`config.mk`:
```
export PLATFORM = asap7
export DESIGN_NAME = fb_addr_gen
export DESIGN_NICKNAME = d
export VERILOG_FILES = /design/src/rtl/fb_addr_gen.sv
export SDC_FILE = /design/constraint.sdc
export NUM_CORES = 1
export LEC_CHECK = 0
export BUFFER_PORTS_ARGS = -buffer_cell BUFx2_ASAP7_75t_R
export CORE_MARGIN = 1.2
export CORE_UTILIZATION = 35
export CORNER = BC
export DETAILED_ROUTE_END_ITERATION = 8
export PLACE_DENSITY = 0.63
export SYNTH_ARGS = -nofsm -noshare
export SYNTH_HDL_FRONTEND = slang
export SYNTH_SLANG_ARGS = --single-unit
export TNS_END_PERCENT = 50
```
`constraint.sdc`:
```
# times in ps, capacitances in fF
create_clock -name clk -period 610 [get_ports clk]
set_clock_uncertainty 5 [all_clocks]
set_input_delay 61 -clock clk [delete_from_list [all_inputs] [get_ports clk]]
set_output_delay 61 -clock clk [all_outputs]
set_load 1 [all_outputs]
```
`src/rtl/fb_addr_gen.sv`:
```
// Frame-buffer read-address generator: raster (hcount, vcount) -> BRAM address,
// with power-of-two decimation, window clipping and tear-free bank swapping.
module fb_addr_gen #(
  parameter int HCOUNT_W  = 11,
  parameter int VCOUNT_W  = 10,
  parameter int FB_WIDTH  = 320,
  parameter int FB_HEIGHT = 240,
  parameter int SHIFT     = 1,
  parameter int NUM_BANKS = 2,
  parameter int ADDR_W    = 18,
  localparam int BANK_W   = (NUM_BANKS > 1) ? $clog2(NUM_BANKS) : 1
) (
  input  logic                clk,
  input  logic                reset_n,
  input  logic [HCOUNT_W-1:0] hcount,
  input  logic [VCOUNT_W-1:0] vcount,
  input  logic                pix_valid_in,
  input  logic                swap_req,
  output logic [ADDR_W-1:0]   addr,
  output logic                addr_valid,
  output logic                in_window,
  output logic [BANK_W-1:0]   bank,
  output logic                swap_ack
);

  localparam logic [ADDR_W-1:0] FBW_A   = ADDR_W'(FB_WIDTH);
  localparam logic [ADDR_W-1:0] FRAME_A = ADDR_W'(FB_WIDTH * FB_HEIGHT);
  localparam logic [BANK_W-1:0] LAST_BANK = BANK_W'(NUM_BANKS - 1);

  // All products are formed at full address width so no term is truncated early.
  function automatic logic [ADDR_W-1:0] pix_addr(input logic [BANK_W-1:0]   b,
                                                 input logic [VCOUNT_W-1:0] v,
                                                 input logic [HCOUNT_W-1:0] h);
    return ADDR_W'(b) * FRAME_A + ADDR_W'(v) * FBW_A + ADDR_W'(h);
  endfunction

  // Bank control state
  logic [BANK_W-1:0] bank_q, bank_d;
  logic              pending_q, pending_d;
  logic              fs, do_swap;

  // Stage-1 registers
  logic [HCOUNT_W-1:0] hs_p1_q, hs_d;
  logic [VCOUNT_W-1:0] vs_p1_q, vs_d;
  logic                win_p1_q, win_d;
  logic                vld_p1_q;
  logic                ack_p1_q;
  logic [BANK_W-1:0]   bank_p1_q;

  // Stage-2 (output) registers
  logic [ADDR_W-1:0] addr_q;
  logic              addr_valid_q;
  logic              in_window_q;
  logic [BANK_W-1:0] bank_out_q;
  logic              swap_ack_q;

  always_comb begin
    hs_d  = hcount >> SHIFT;
    vs_d  = vcount >> SHIFT;
    win_d = (int'(hs_d) < FB_WIDTH) && (int'(vs_d) < FB_HEIGHT);
    fs    = pix_valid_in && (hcount == '0) && (vcount == '0);
    // A swap requested in the very cycle of the frame start is honoured there.
    do_swap   = fs && (pending_q || swap_req);
    bank_d    = bank_q;
    pending_d = pending_q;
    if (do_swap) begin
      bank_d    = (bank_q == LAST_BANK) ? '0 : bank_q + 1'b1;
      pending_d = 1'b0;
    end else if (swap_req) begin
      pending_d = 1'b1;
    end
  end

  // ---- stage 1: decimate, clip, bank select ----
  always_ff @(posedge clk or negedge reset_n) begin
    if (!reset_n) begin
      bank_q    <= '0;
      pending_q <= 1'b0;
      hs_p1_q   <= '0;
      vs_p1_q   <= '0;
      win_p1_q  <= 1'b0;
      vld_p1_q  <= 1'b0;
      ack_p1_q  <= 1'b0;
      bank_p1_q <= '0;
    end else begin
      bank_q    <= bank_d;
      pending_q <= pending_d;
      hs_p1_q   <= hs_d;
      vs_p1_q   <= vs_d;
      win_p1_q  <= win_d;
      vld_p1_q  <= pix_valid_in;
      ack_p1_q  <= do_swap;
      bank_p1_q <= bank_d;
    end
  end

  // ---- stage 2: linear address ----
  always_ff @(posedge clk or negedge reset_n) begin
    if (!reset_n) begin
      addr_q       <= '0;
      addr_valid_q <= 1'b0;
      in_window_q  <= 1'b0;
      bank_out_q   <= '0;
      swap_ack_q   <= 1'b0;
    end else begin
      addr_q       <= win_p1_q ? pix_addr(bank_p1_q, vs_p1_q, hs_p1_q) : '0;
      addr_valid_q <= vld_p1_q && win_p1_q;
      in_window_q  <= win_p1_q;
      bank_out_q   <= bank_p1_q;
      swap_ack_q   <= ack_p1_q;
    end
  end

  assign addr       = addr_q;
  assign addr_valid = addr_valid_q;
  assign in_window  = in_window_q;
  assign bank       = bank_out_q;
  assign swap_ack   = swap_ack_q;

endmodule
```
# Word level (Yosys, flattened, before mapping)
# Index checks and enable logic that the tools add are counted.
[totals] register_bits=46 in_bits=25 out_inout_bits=22 word_cells=32
[classes] add_sub_neg=3 mul=2 n_lt_le_gt_ge=2 n_mux=4 reduce_logical=9
[ops] op="adder 18 x 10 -> 18 bit" count=1
[ops] op="adder 18 bit" count=1
[ops] op="two-way mux 18 bit" count=1
[ops] op="multiplier 9 x 3 -> 12 bit, second input constant" count=1
[ops] op="logical NOT 11 bit" count=1
[ops] op="logical NOT 10 bit" count=1
[ops] op="less-than comparator 10 x 9 -> 1 bit, second input constant" count=1
[ops] op="less-than comparator 9 x 8 -> 1 bit, second input constant" count=1
[ops] op="multiplier 1 x 7 -> 8 bit, second input constant" count=1
[ops] op="logical AND 1 bit" count=5
[ops] op="two-way mux 1 bit" count=3
[ops] op="nonzero test 2 bit" count=1
[ops] op="adder 1 bit, second input constant" count=1
[ops] op="logical OR 1 bit" count=1

# Longest topological paths before layout
# Gate-level depths: netlist (run 1).
[depth] depth_word=5 ltp_mapped=11 ltp_nobuf=10

# Worst setup path after synthesis (run 1)
# OpenSTA, ideal clock, no wires.
[synth_timing] path_type="flip-flop to flip-flop" startpoint="reg vs_p1_q[5]" endpoint="reg addr_q[17] (netlist: addr[17])" setup_time_ps=14.7 arrival_time_ps=320.1 t_required_ps=590.3 slack_ps=270.2 stages_incl_launch_ff=11 path_buffers=2 period_less_slack_ps=339.8 cell_sequence="DFFASRHQNx1 BUFx3 BUFx2 NOR2x1 FAx1 OR4x2 NAND2x1 AO32x1 OA21x2 OA211x2 OA21x2"
[synth_via] elab_chain_len=4
[synth_lines] item="from (decl)" line="44" rtl="logic [VCOUNT_W-1:0] vs_p1_q, vs_d;"
[synth_lines] item="from (signal assigned)" line="89" rtl="vs_p1_q <= vs_d;"
[synth_lines] item="multiplier 9 x 3 -> 12 bit" line="34" rtl="return ADDR_W'(b) * FRAME_A + ADDR_W'(v) * FBW_A + ADDR_W'(h);"
[synth_lines] item="adder 18 bit" line="34"
[synth_lines] item="adder 18 x 10 -> 18 bit" line="34"
[synth_lines] item="two-way mux 18 bit" line="106" rtl="addr_q <= win_p1_q ? pix_addr(bank_p1_q, vs_p1_q, hs_p1_q) : '0;"
[synth_lines] item="to (signal assigned)" line="106"
[synth_lines] item="to (decl)" line="51" rtl="logic [ADDR_W-1:0] addr_q;"
# No other way between the ends.
# A chain may end at the register's enable or synchronous reset.

# Worst setup path in the final report (run 1)
# Same ends and word-level chain as after synthesis.

==> results of run 1 <==
cell usage after synthesis:
library cell	count
AND2x2	11
AND3x1	4
AND4x1	4
AO211x2	2
AO21x1	13
AO221x1	1
AO22x1	1
AO31x2	2
AO32x1	2
AOI21x1	3
AOI221x1	1
AOI22x1	2
BUFx2	4
BUFx3	5
BUFx6f	3
DFFASRHQNx1	46
FAx1	5
INVx1	43
MAJx2	2
NAND2x1	4
NAND3x1	3
NOR2x1	15
NOR3x1	1
OA211x2	3
OA21x2	5
OAI21x1	4
OR2x2	6
OR3x1	6
OR4x1	11
OR4x2	1
OR5x1	1
TIEHIx1	1
XNOR2x1	5
XNOR2x2	13
XOR2x2	4
metrics by stage:
stage / cell area, sq um / setup slack [ps] / total power [uW]
3_5_place_dp: 42.9 / 231 / 166
4_1_cts: 43.7 / 227 / 227
5_1_grt: 43.7 / 214 / 235
3_3_place_gp: 42.9 / 242 / 166
6_report: 43.7 / 227 / 226
2_1_floorplan: 38.6 / 270 / 155
worst max-delay path by stage:
| stage | startpoint | end | slack (ps) | depth (start not counted) |
|---|---|---|---|---|
| floorplan | vs_p1_q[5] | addr[17] | 270 | 10 |
| global placement | vs_p1_q[5] | addr[17] | 242 | 8 |
| detailed placement | vs_p1_q[5] | addr[17] | 231 | 8 |
| CTS | vs_p1_q[5] | addr[17] | 227 | 8 |
| global route | vs_p1_q[5] | addr[17] | 214 | 8 |
| finish | vs_p1_q[5] | addr[17] | 227 | 8 |
layout make-up:
cell class,count,area (sq um)
inverters,43,1.88
fillers,494,57.7
tie cells,46,2.01
repair buffers,46,3.35
flip-flops and latches,46,17.4
clock inverters,2,0.175
well taps,74,2.16
clock buffers,6,0.598
multi-input cells,135,16.1
flip-flops by register name (all words and copies together) (netlist names):
| signal | cells |
|---|---|
| addr | 18 |
| hs_p1_q | 10 |
| vs_p1_q | 9 |
| ack_p1_q | 1 |
| addr_valid | 1 |
| bank | 1 |
| bank_p1_q | 1 |
| in_window | 1 |
| pending_q | 1 |
| swap_ack | 1 |
| vld_p1_q | 1 |
| win_p1_q | 1 |
layer usage:
layer | GRT usage [%] | routed length, um | up-vias
M4 | 2.73 | 61 | 19
M2 | 8.96 | 208 | 1188
M6 | 0 | 0 | 0
M5 | 1.24 | 13 | 0
M1 | - | - | 872
M3 | 9.04 | 269 | 102
M7 | 0 | 0 | -
cell families after synthesis:
kind of cell	Yosys count
adder cells (fa/ha/maj)	7
other	1
flip-flops	46
AO/OA/AOI/OAI	39
XOR/XNOR	22
AND/OR/NAND/NOR	67
buffers and inverters	55
power by group through the flow:
| stage | clock network [uW] | registers [uW] | logic (uW) |
|---|---|---|---|
| after global routing | 67.0 | 92.8 | 74.9 |
| after CTS | 63.5 | 92.4 | 71.5 |
| final | 62.5 | 92.3 | 71.1 |
| after floorplan | 0 | 90.4 | 64.4 |
| after detailed placement | 0 | 94.9 | 71.5 |
| after global placement | 0 | 94.8 | 71.0 |
==> impl_results.md, run 1 <==
* H-tree levels at 2
* Full die area at 159 sq um
* Detailed placement HPWL at between 400 and 500 um
* Lkg Pwr at 0.0204 uW
* Gr usage total at between 4 and 5%
* Post-route ant nets at 0
* Crit Path Category: reg -> reg
* Hold EP: hs_p1_q[3]
* WP data required at about 630 ps
* DRC violations left at 0
* XOR/XNOR share of the synthesized area at 9.84%
* Post-CTS Setup Bufs at 0
* Pint at between 100 and 150 uW
* Clock Latency Late Sink at about 42 ps
* Arr. time, crit path at 406 ps
* Remaining Overflow, GRT at 0
* Die width at 12.6 um
* Most frequent cells in the layout: BUFx2, DFFASRHQNx1, TIEHIx1, INVx1, NOR2x1
* Clock Power Share at 27.7%
* Most common cell after layout, fill and taps aside: BUFx2
* Placed Cells at between 300 and 400
* Register share of total power at 40.9%
* Hold path depth at 1
* Max-cap violations at 0
* Largest fanout on the critical path at 17
* N_diodes at 0
* Clk root buf: BUFx2
* Final period utilization at between 60% and 70%
* R2R setup slack at about 230 ps
* Number of gates resized after CTS at 0
* Synthesized area per cell at about 0.15 sq um
* Synth area leader: DFFASRHQNx1
* Final setup violation count at 0
* Tightest hold margin at between 9 and 10 ps
* DRT iter0 DRCs at 55
* Number of global-route vias before repair at about 2200
* Area of the core at about 100 sq um
* Buf/Inv on CP at 0
* Max incr delay on CP at ~91 ps
* Overall routed net length at between 500 and 600 um
* Final core utilization at a little over two fifths
* Max Buffers Root-to-Sink at 2
* Logic pwr share at a little under a third
* Main combinational cell family by area after synthesis: simple AND/OR/NAND/NOR gates
* Post-synthesis simple-gate area fraction at around 18%
* Fin Setup TNS at 0 ps
* Nets at roughly 350
* DRT Pass-1 Iters at 2
* Fmax at ~2.6 GHz
* Crit-path leading delay family: simple AND/OR/NAND/NOR gates
* # clock sinks at 46
* CP most frequent cell: OA21x2
* Register area share after synthesis at a little under half
* Die Y at about 13 um
* Share of cells above drive strength 1 at a little under a third
* VDD IR-drop max at 1.18 mV
* Slew HR at 47.9%
* Top cell type's share of synthesized area at a little under half
* Worst r2r src: vs_p1_q[5]
* IO buf count at between 40 and 50
* Status: finished clean
* Final worst path period need at around 380 ps
* RR Endpoint: addr[17]
* Cells after synthesis at roughly 240
* Post-synth cell types at 35
* Clock tree from TritonCTS: done
* RSZ-0062 raised after global routing: false
* Largest net degree at the start of global routing at 47
* Compound-Gate Fraction of Synth Area at roughly 13%
* Hold Buf Count CTS at 0
* GP Congestion at 0.533
* CP Cell Sequence: NOR2x1 > FAx1 > OR4x2 > NAND2x1 > AO32x1 > OA21x2 > OA211x2 > OA21x2
* Slowest cell on the critical path: DFFASRHQNx1
* Critical path endpoint category: flip-flop
* Sw Ratio at roughly 35%
* Reg clk slew, reported paths at 33 ps
* Switch Pwr at 78.1 uW
* DR vias at about 2200
* Top-Level Pins at 47
* Fin. max-slew vios at 0
* Post-synthesis adder-cell area fraction at about 3.5%
* Seq cells post-synth at 46
* WL/cell at 1.39 um
* Hold Path Class: in -> reg
* Area growth, synth to finish at 19.4%
* Fin cells at about 400
* Worst setup SP type: flip-flop
* Hold Crit Start: hcount[4]
* Number of placement rows at 37
* Synth area leaders: DFFASRHQNx1, XNOR2x2, INVx1
* Fin. Hold Viols at 0
* Synthesized area at between 30 and 40 sq um
* Initial core utilization at 36.1%
* Worst Tran Pin Value at between 150 and 200 ps
* R2R cell count at 8
* Syn. warnings at 1
* TritonCTS Buffers at 5
* First-pass GRT wire length at 968 um
* DR vias/cell at around 5.5
* P per Cell Area at approximately 5200 nW/um^2
Note: power is estimated with default switching activity, not from simulation.
==> run 2, diff against run 1 <==
Clock period 610 ps to 380 ps, I/O delays scaled along.
==> run 2 against run 1 <==
  * Clock power up 62%
  * Total power up 65%
  * First-iteration DRC count down 38%
  * Core utilization up 3.1 points
  * Fmax up 23%
  * Non-clock buffer count up 42
  * Final area up 7.1%
  * Die area unchanged
  * Via count up 7.7%
  * Critical path depth up 1
  * Global-route usage about the same
  * Critical path type unchanged
  * Highest routed layer unchanged
==> impl_results.md, run 2 (synthesized netlist as in run 1, its figures left out) <==
* Status: finished clean
* Max Buffers Root-to-Sink at 2 (unchanged)
* Largest fanout on the critical path at 10 (-7)
* Max reg flops at 18 (unchanged)
* DRC violations left at 0 (unchanged)
* Top-Level Pins at 47 (unchanged)
* Post-route ant nets at 0 (unchanged)
* H-tree levels at 2 (unchanged)
* Fin Setup TNS at 0 ps (unchanged)
* Cell Area, Placed at 43.2 sq um (+0.61%)
* Die width at 12.6 um (unchanged)
* Final worst path period need at 311 ps (-71.4 ps)
* Tightest hold margin at 1.79 ps (-7.67 ps)
* Clock Latency Late Sink at 41 ps (about the same)
* DR vias/cell at 5.34 (-2.5%)
* Final period utilization at 81.9% (+19 points)
* Multi-input gate area at 16.1 sq um (unchanged)
* Detailed placement HPWL at 451 um (-0.97%)
* Number of placement rows at 37 (unchanged)
* Total power at 374 uW (+65%)
* VDD IR-drop max at 2.19 mV (+86%)
* Remaining Overflow, GRT at 0 (unchanged)
* Most frequent cells in the layout: BUFx2, DFFASRHQNx1, TIEHIx1, INVx1, NOR2x1
* Worst setup SP type: flip-flop
* N_diodes at 0 (unchanged)
* Hold EP: vs_p1_q[6]
* Fmax at 3.21 GHz (+23%)
* Fin. max-slew vios at 0 (unchanged)
* Lkg Pwr at 0.0223 uW (+9.3%)
* # clock sinks at 46 (unchanged)
* Most common cell after layout, fill and taps aside: BUFx2
* DRT Pass-1 Iters at 2 (unchanged)
* Number of global-route vias before repair at 2259 (+3.5%)
* Post-CTS Setup Bufs at 0 (unchanged)
* Post-route cell area at 46.8 sq um (+7.1%)
* Worst Tran Pin Value at 156 ps (-10.6 ps)
* DRT iter0 DRCs at 34 (-38%)
* Final setup violation count at 0 (unchanged)
* Arr. time, crit path at 334 ps (-72 ps)
* WP data required at 403 ps (-231 ps)
* Final core utilization at 46.1% (+3.1 points)
* WL/cell at 1.35 um (-2.7%)
* Register area at 17.4 sq um (unchanged)
* Reg clk slew, reported paths at 31 ps (-2 ps)
* Nets at 395 (+12%)
* DR vias at 2350 (+7.7%)
* Clock tree from TritonCTS: done
* Fill count at 503 (+1.8%)
* R2R setup slack at 69 ps (-159 ps)
* Crit Path Category: reg -> reg
* Fin. Hold Viols at 0 (unchanged)
* Overall routed net length at 594 um (+7.6%)
* Share of cells above drive strength 1 at 39.6% (+7.8 points)
* Hold path depth at 2 (+1)
* Worst r2r src: vs_p1_q[6]
* RSZ-0062 raised after global routing: false
* TritonCTS Buffers at 5 (unchanged)
* P per Cell Area at 7980 nW/um^2 (+54%)
* Max-cap violations at 0 (unchanged)
* GP Congestion at 0.527 (-1.2%)
* Clk root buf: BUFx2
* Slew HR at 51.2% (+3.3 points)
* Area growth, synth to finish at 27.8%
* First-pass GRT wire length at 990 um (+2.3%)
* Area of the core at 101 sq um (unchanged)
* IO buf count at 46 (unchanged)
* Largest net degree at the start of global routing at 47 (unchanged)
* Die Y at 12.6 um (unchanged)
* Gr usage total at 4.53% (+0.043 points)
* Hold Crit Start: vcount[7]
* Critical path endpoint category: flip-flop
* RR Endpoint: addr[17]
* R2R cell count at 9 (+1)
* Hold Path Class: in -> reg
* Full die area at 159 sq um (unchanged)
* Initial core utilization at 36.1% (unchanged)
run 2: cell types whose count changed in the layout (fill, tap and decap cells not counted), sizes merged:
cell  previous run  this run
BUF             52        94
run 2: layer usage:
| layer | up-vias | wire length [um] | share of wire [%] | global-route usage [%] |
|---|---|---|---|---|
| M6 | 0 | 0 | 0 | 0 |
| M7 | - | 0 | 0 | 0 |
| M4 | 15 | 51 | 8.6 | 2.21 |
| M2 | 1291 | 212 | 36 | 9.23 |
| M1 | 955 | - | - | - |
| M5 | 0 | 11 | 1.9 | 0.885 |
| M3 | 89 | 317 | 53 | 9.66 |
run 2: cell type report:
cell class | instances | share of cell area, %
Sequential cell | 46 | 37.3
Multi-Input combinational cell | 135 | 34.3
Timing Repair Buffer | 88 | 13.8
Tap cell | 74 | 4.61
Tie cell | 46 | 4.30
Inverter | 43 | 4.02
Clock buffer | 6 | 1.28
Clock inverter | 2 | 0.374
run 2: how the worst max path moves through the flow:
stage | slack, ps | to | from
2_1_floorplan | 40 | addr[17] | vs_p1_q[5]
3_3_place_gp | 79 | addr[17] | vs_p1_q[1]
3_5_place_dp | 75 | addr[17] | vs_p1_q[1]
4_1_cts | 69 | addr[17] | vs_p1_q[1]
5_1_grt | 59 | addr[17] | vs_p1_q[6]
6_report | 69 | addr[17] | vs_p1_q[6]
run 2: power by group:
group	total, uW	switching, uW	internal (uW)
Sequential	146	8.61	137
Combinational	126	58.8	67.6
Clock	101	61.3	39.8
Total	374	129	245
run 2: per-stage QoR:
| stage | setup slack [ps] | cells |
|---|---|---|
| after floorplan | 40.2 | 282 |
| after global placement | 79.2 | 393 |
| after detailed placement | 75.3 | 393 |
| after CTS | 68.6 | 435 |
| after global routing | 59.2 | 440 |
| final | 68.6 | 440 |
run 2: repair_timing:
action | in CTS | in global routing
resized for setup | 0 | 0
hold buffers | 34 | 5
endpoints found under the hold margin | 20 | 5
run 2: worst max-delay path, stage by stage (launching register included):
cell         delay (ps)
DFFASRHQNx1          71
INVx1                28
FAx1                 36
BUFx3                21
OR4x2                36
NAND2x1              15
AO32x1               24
OA21x2               23
OA211x2              20
OA21x2               16
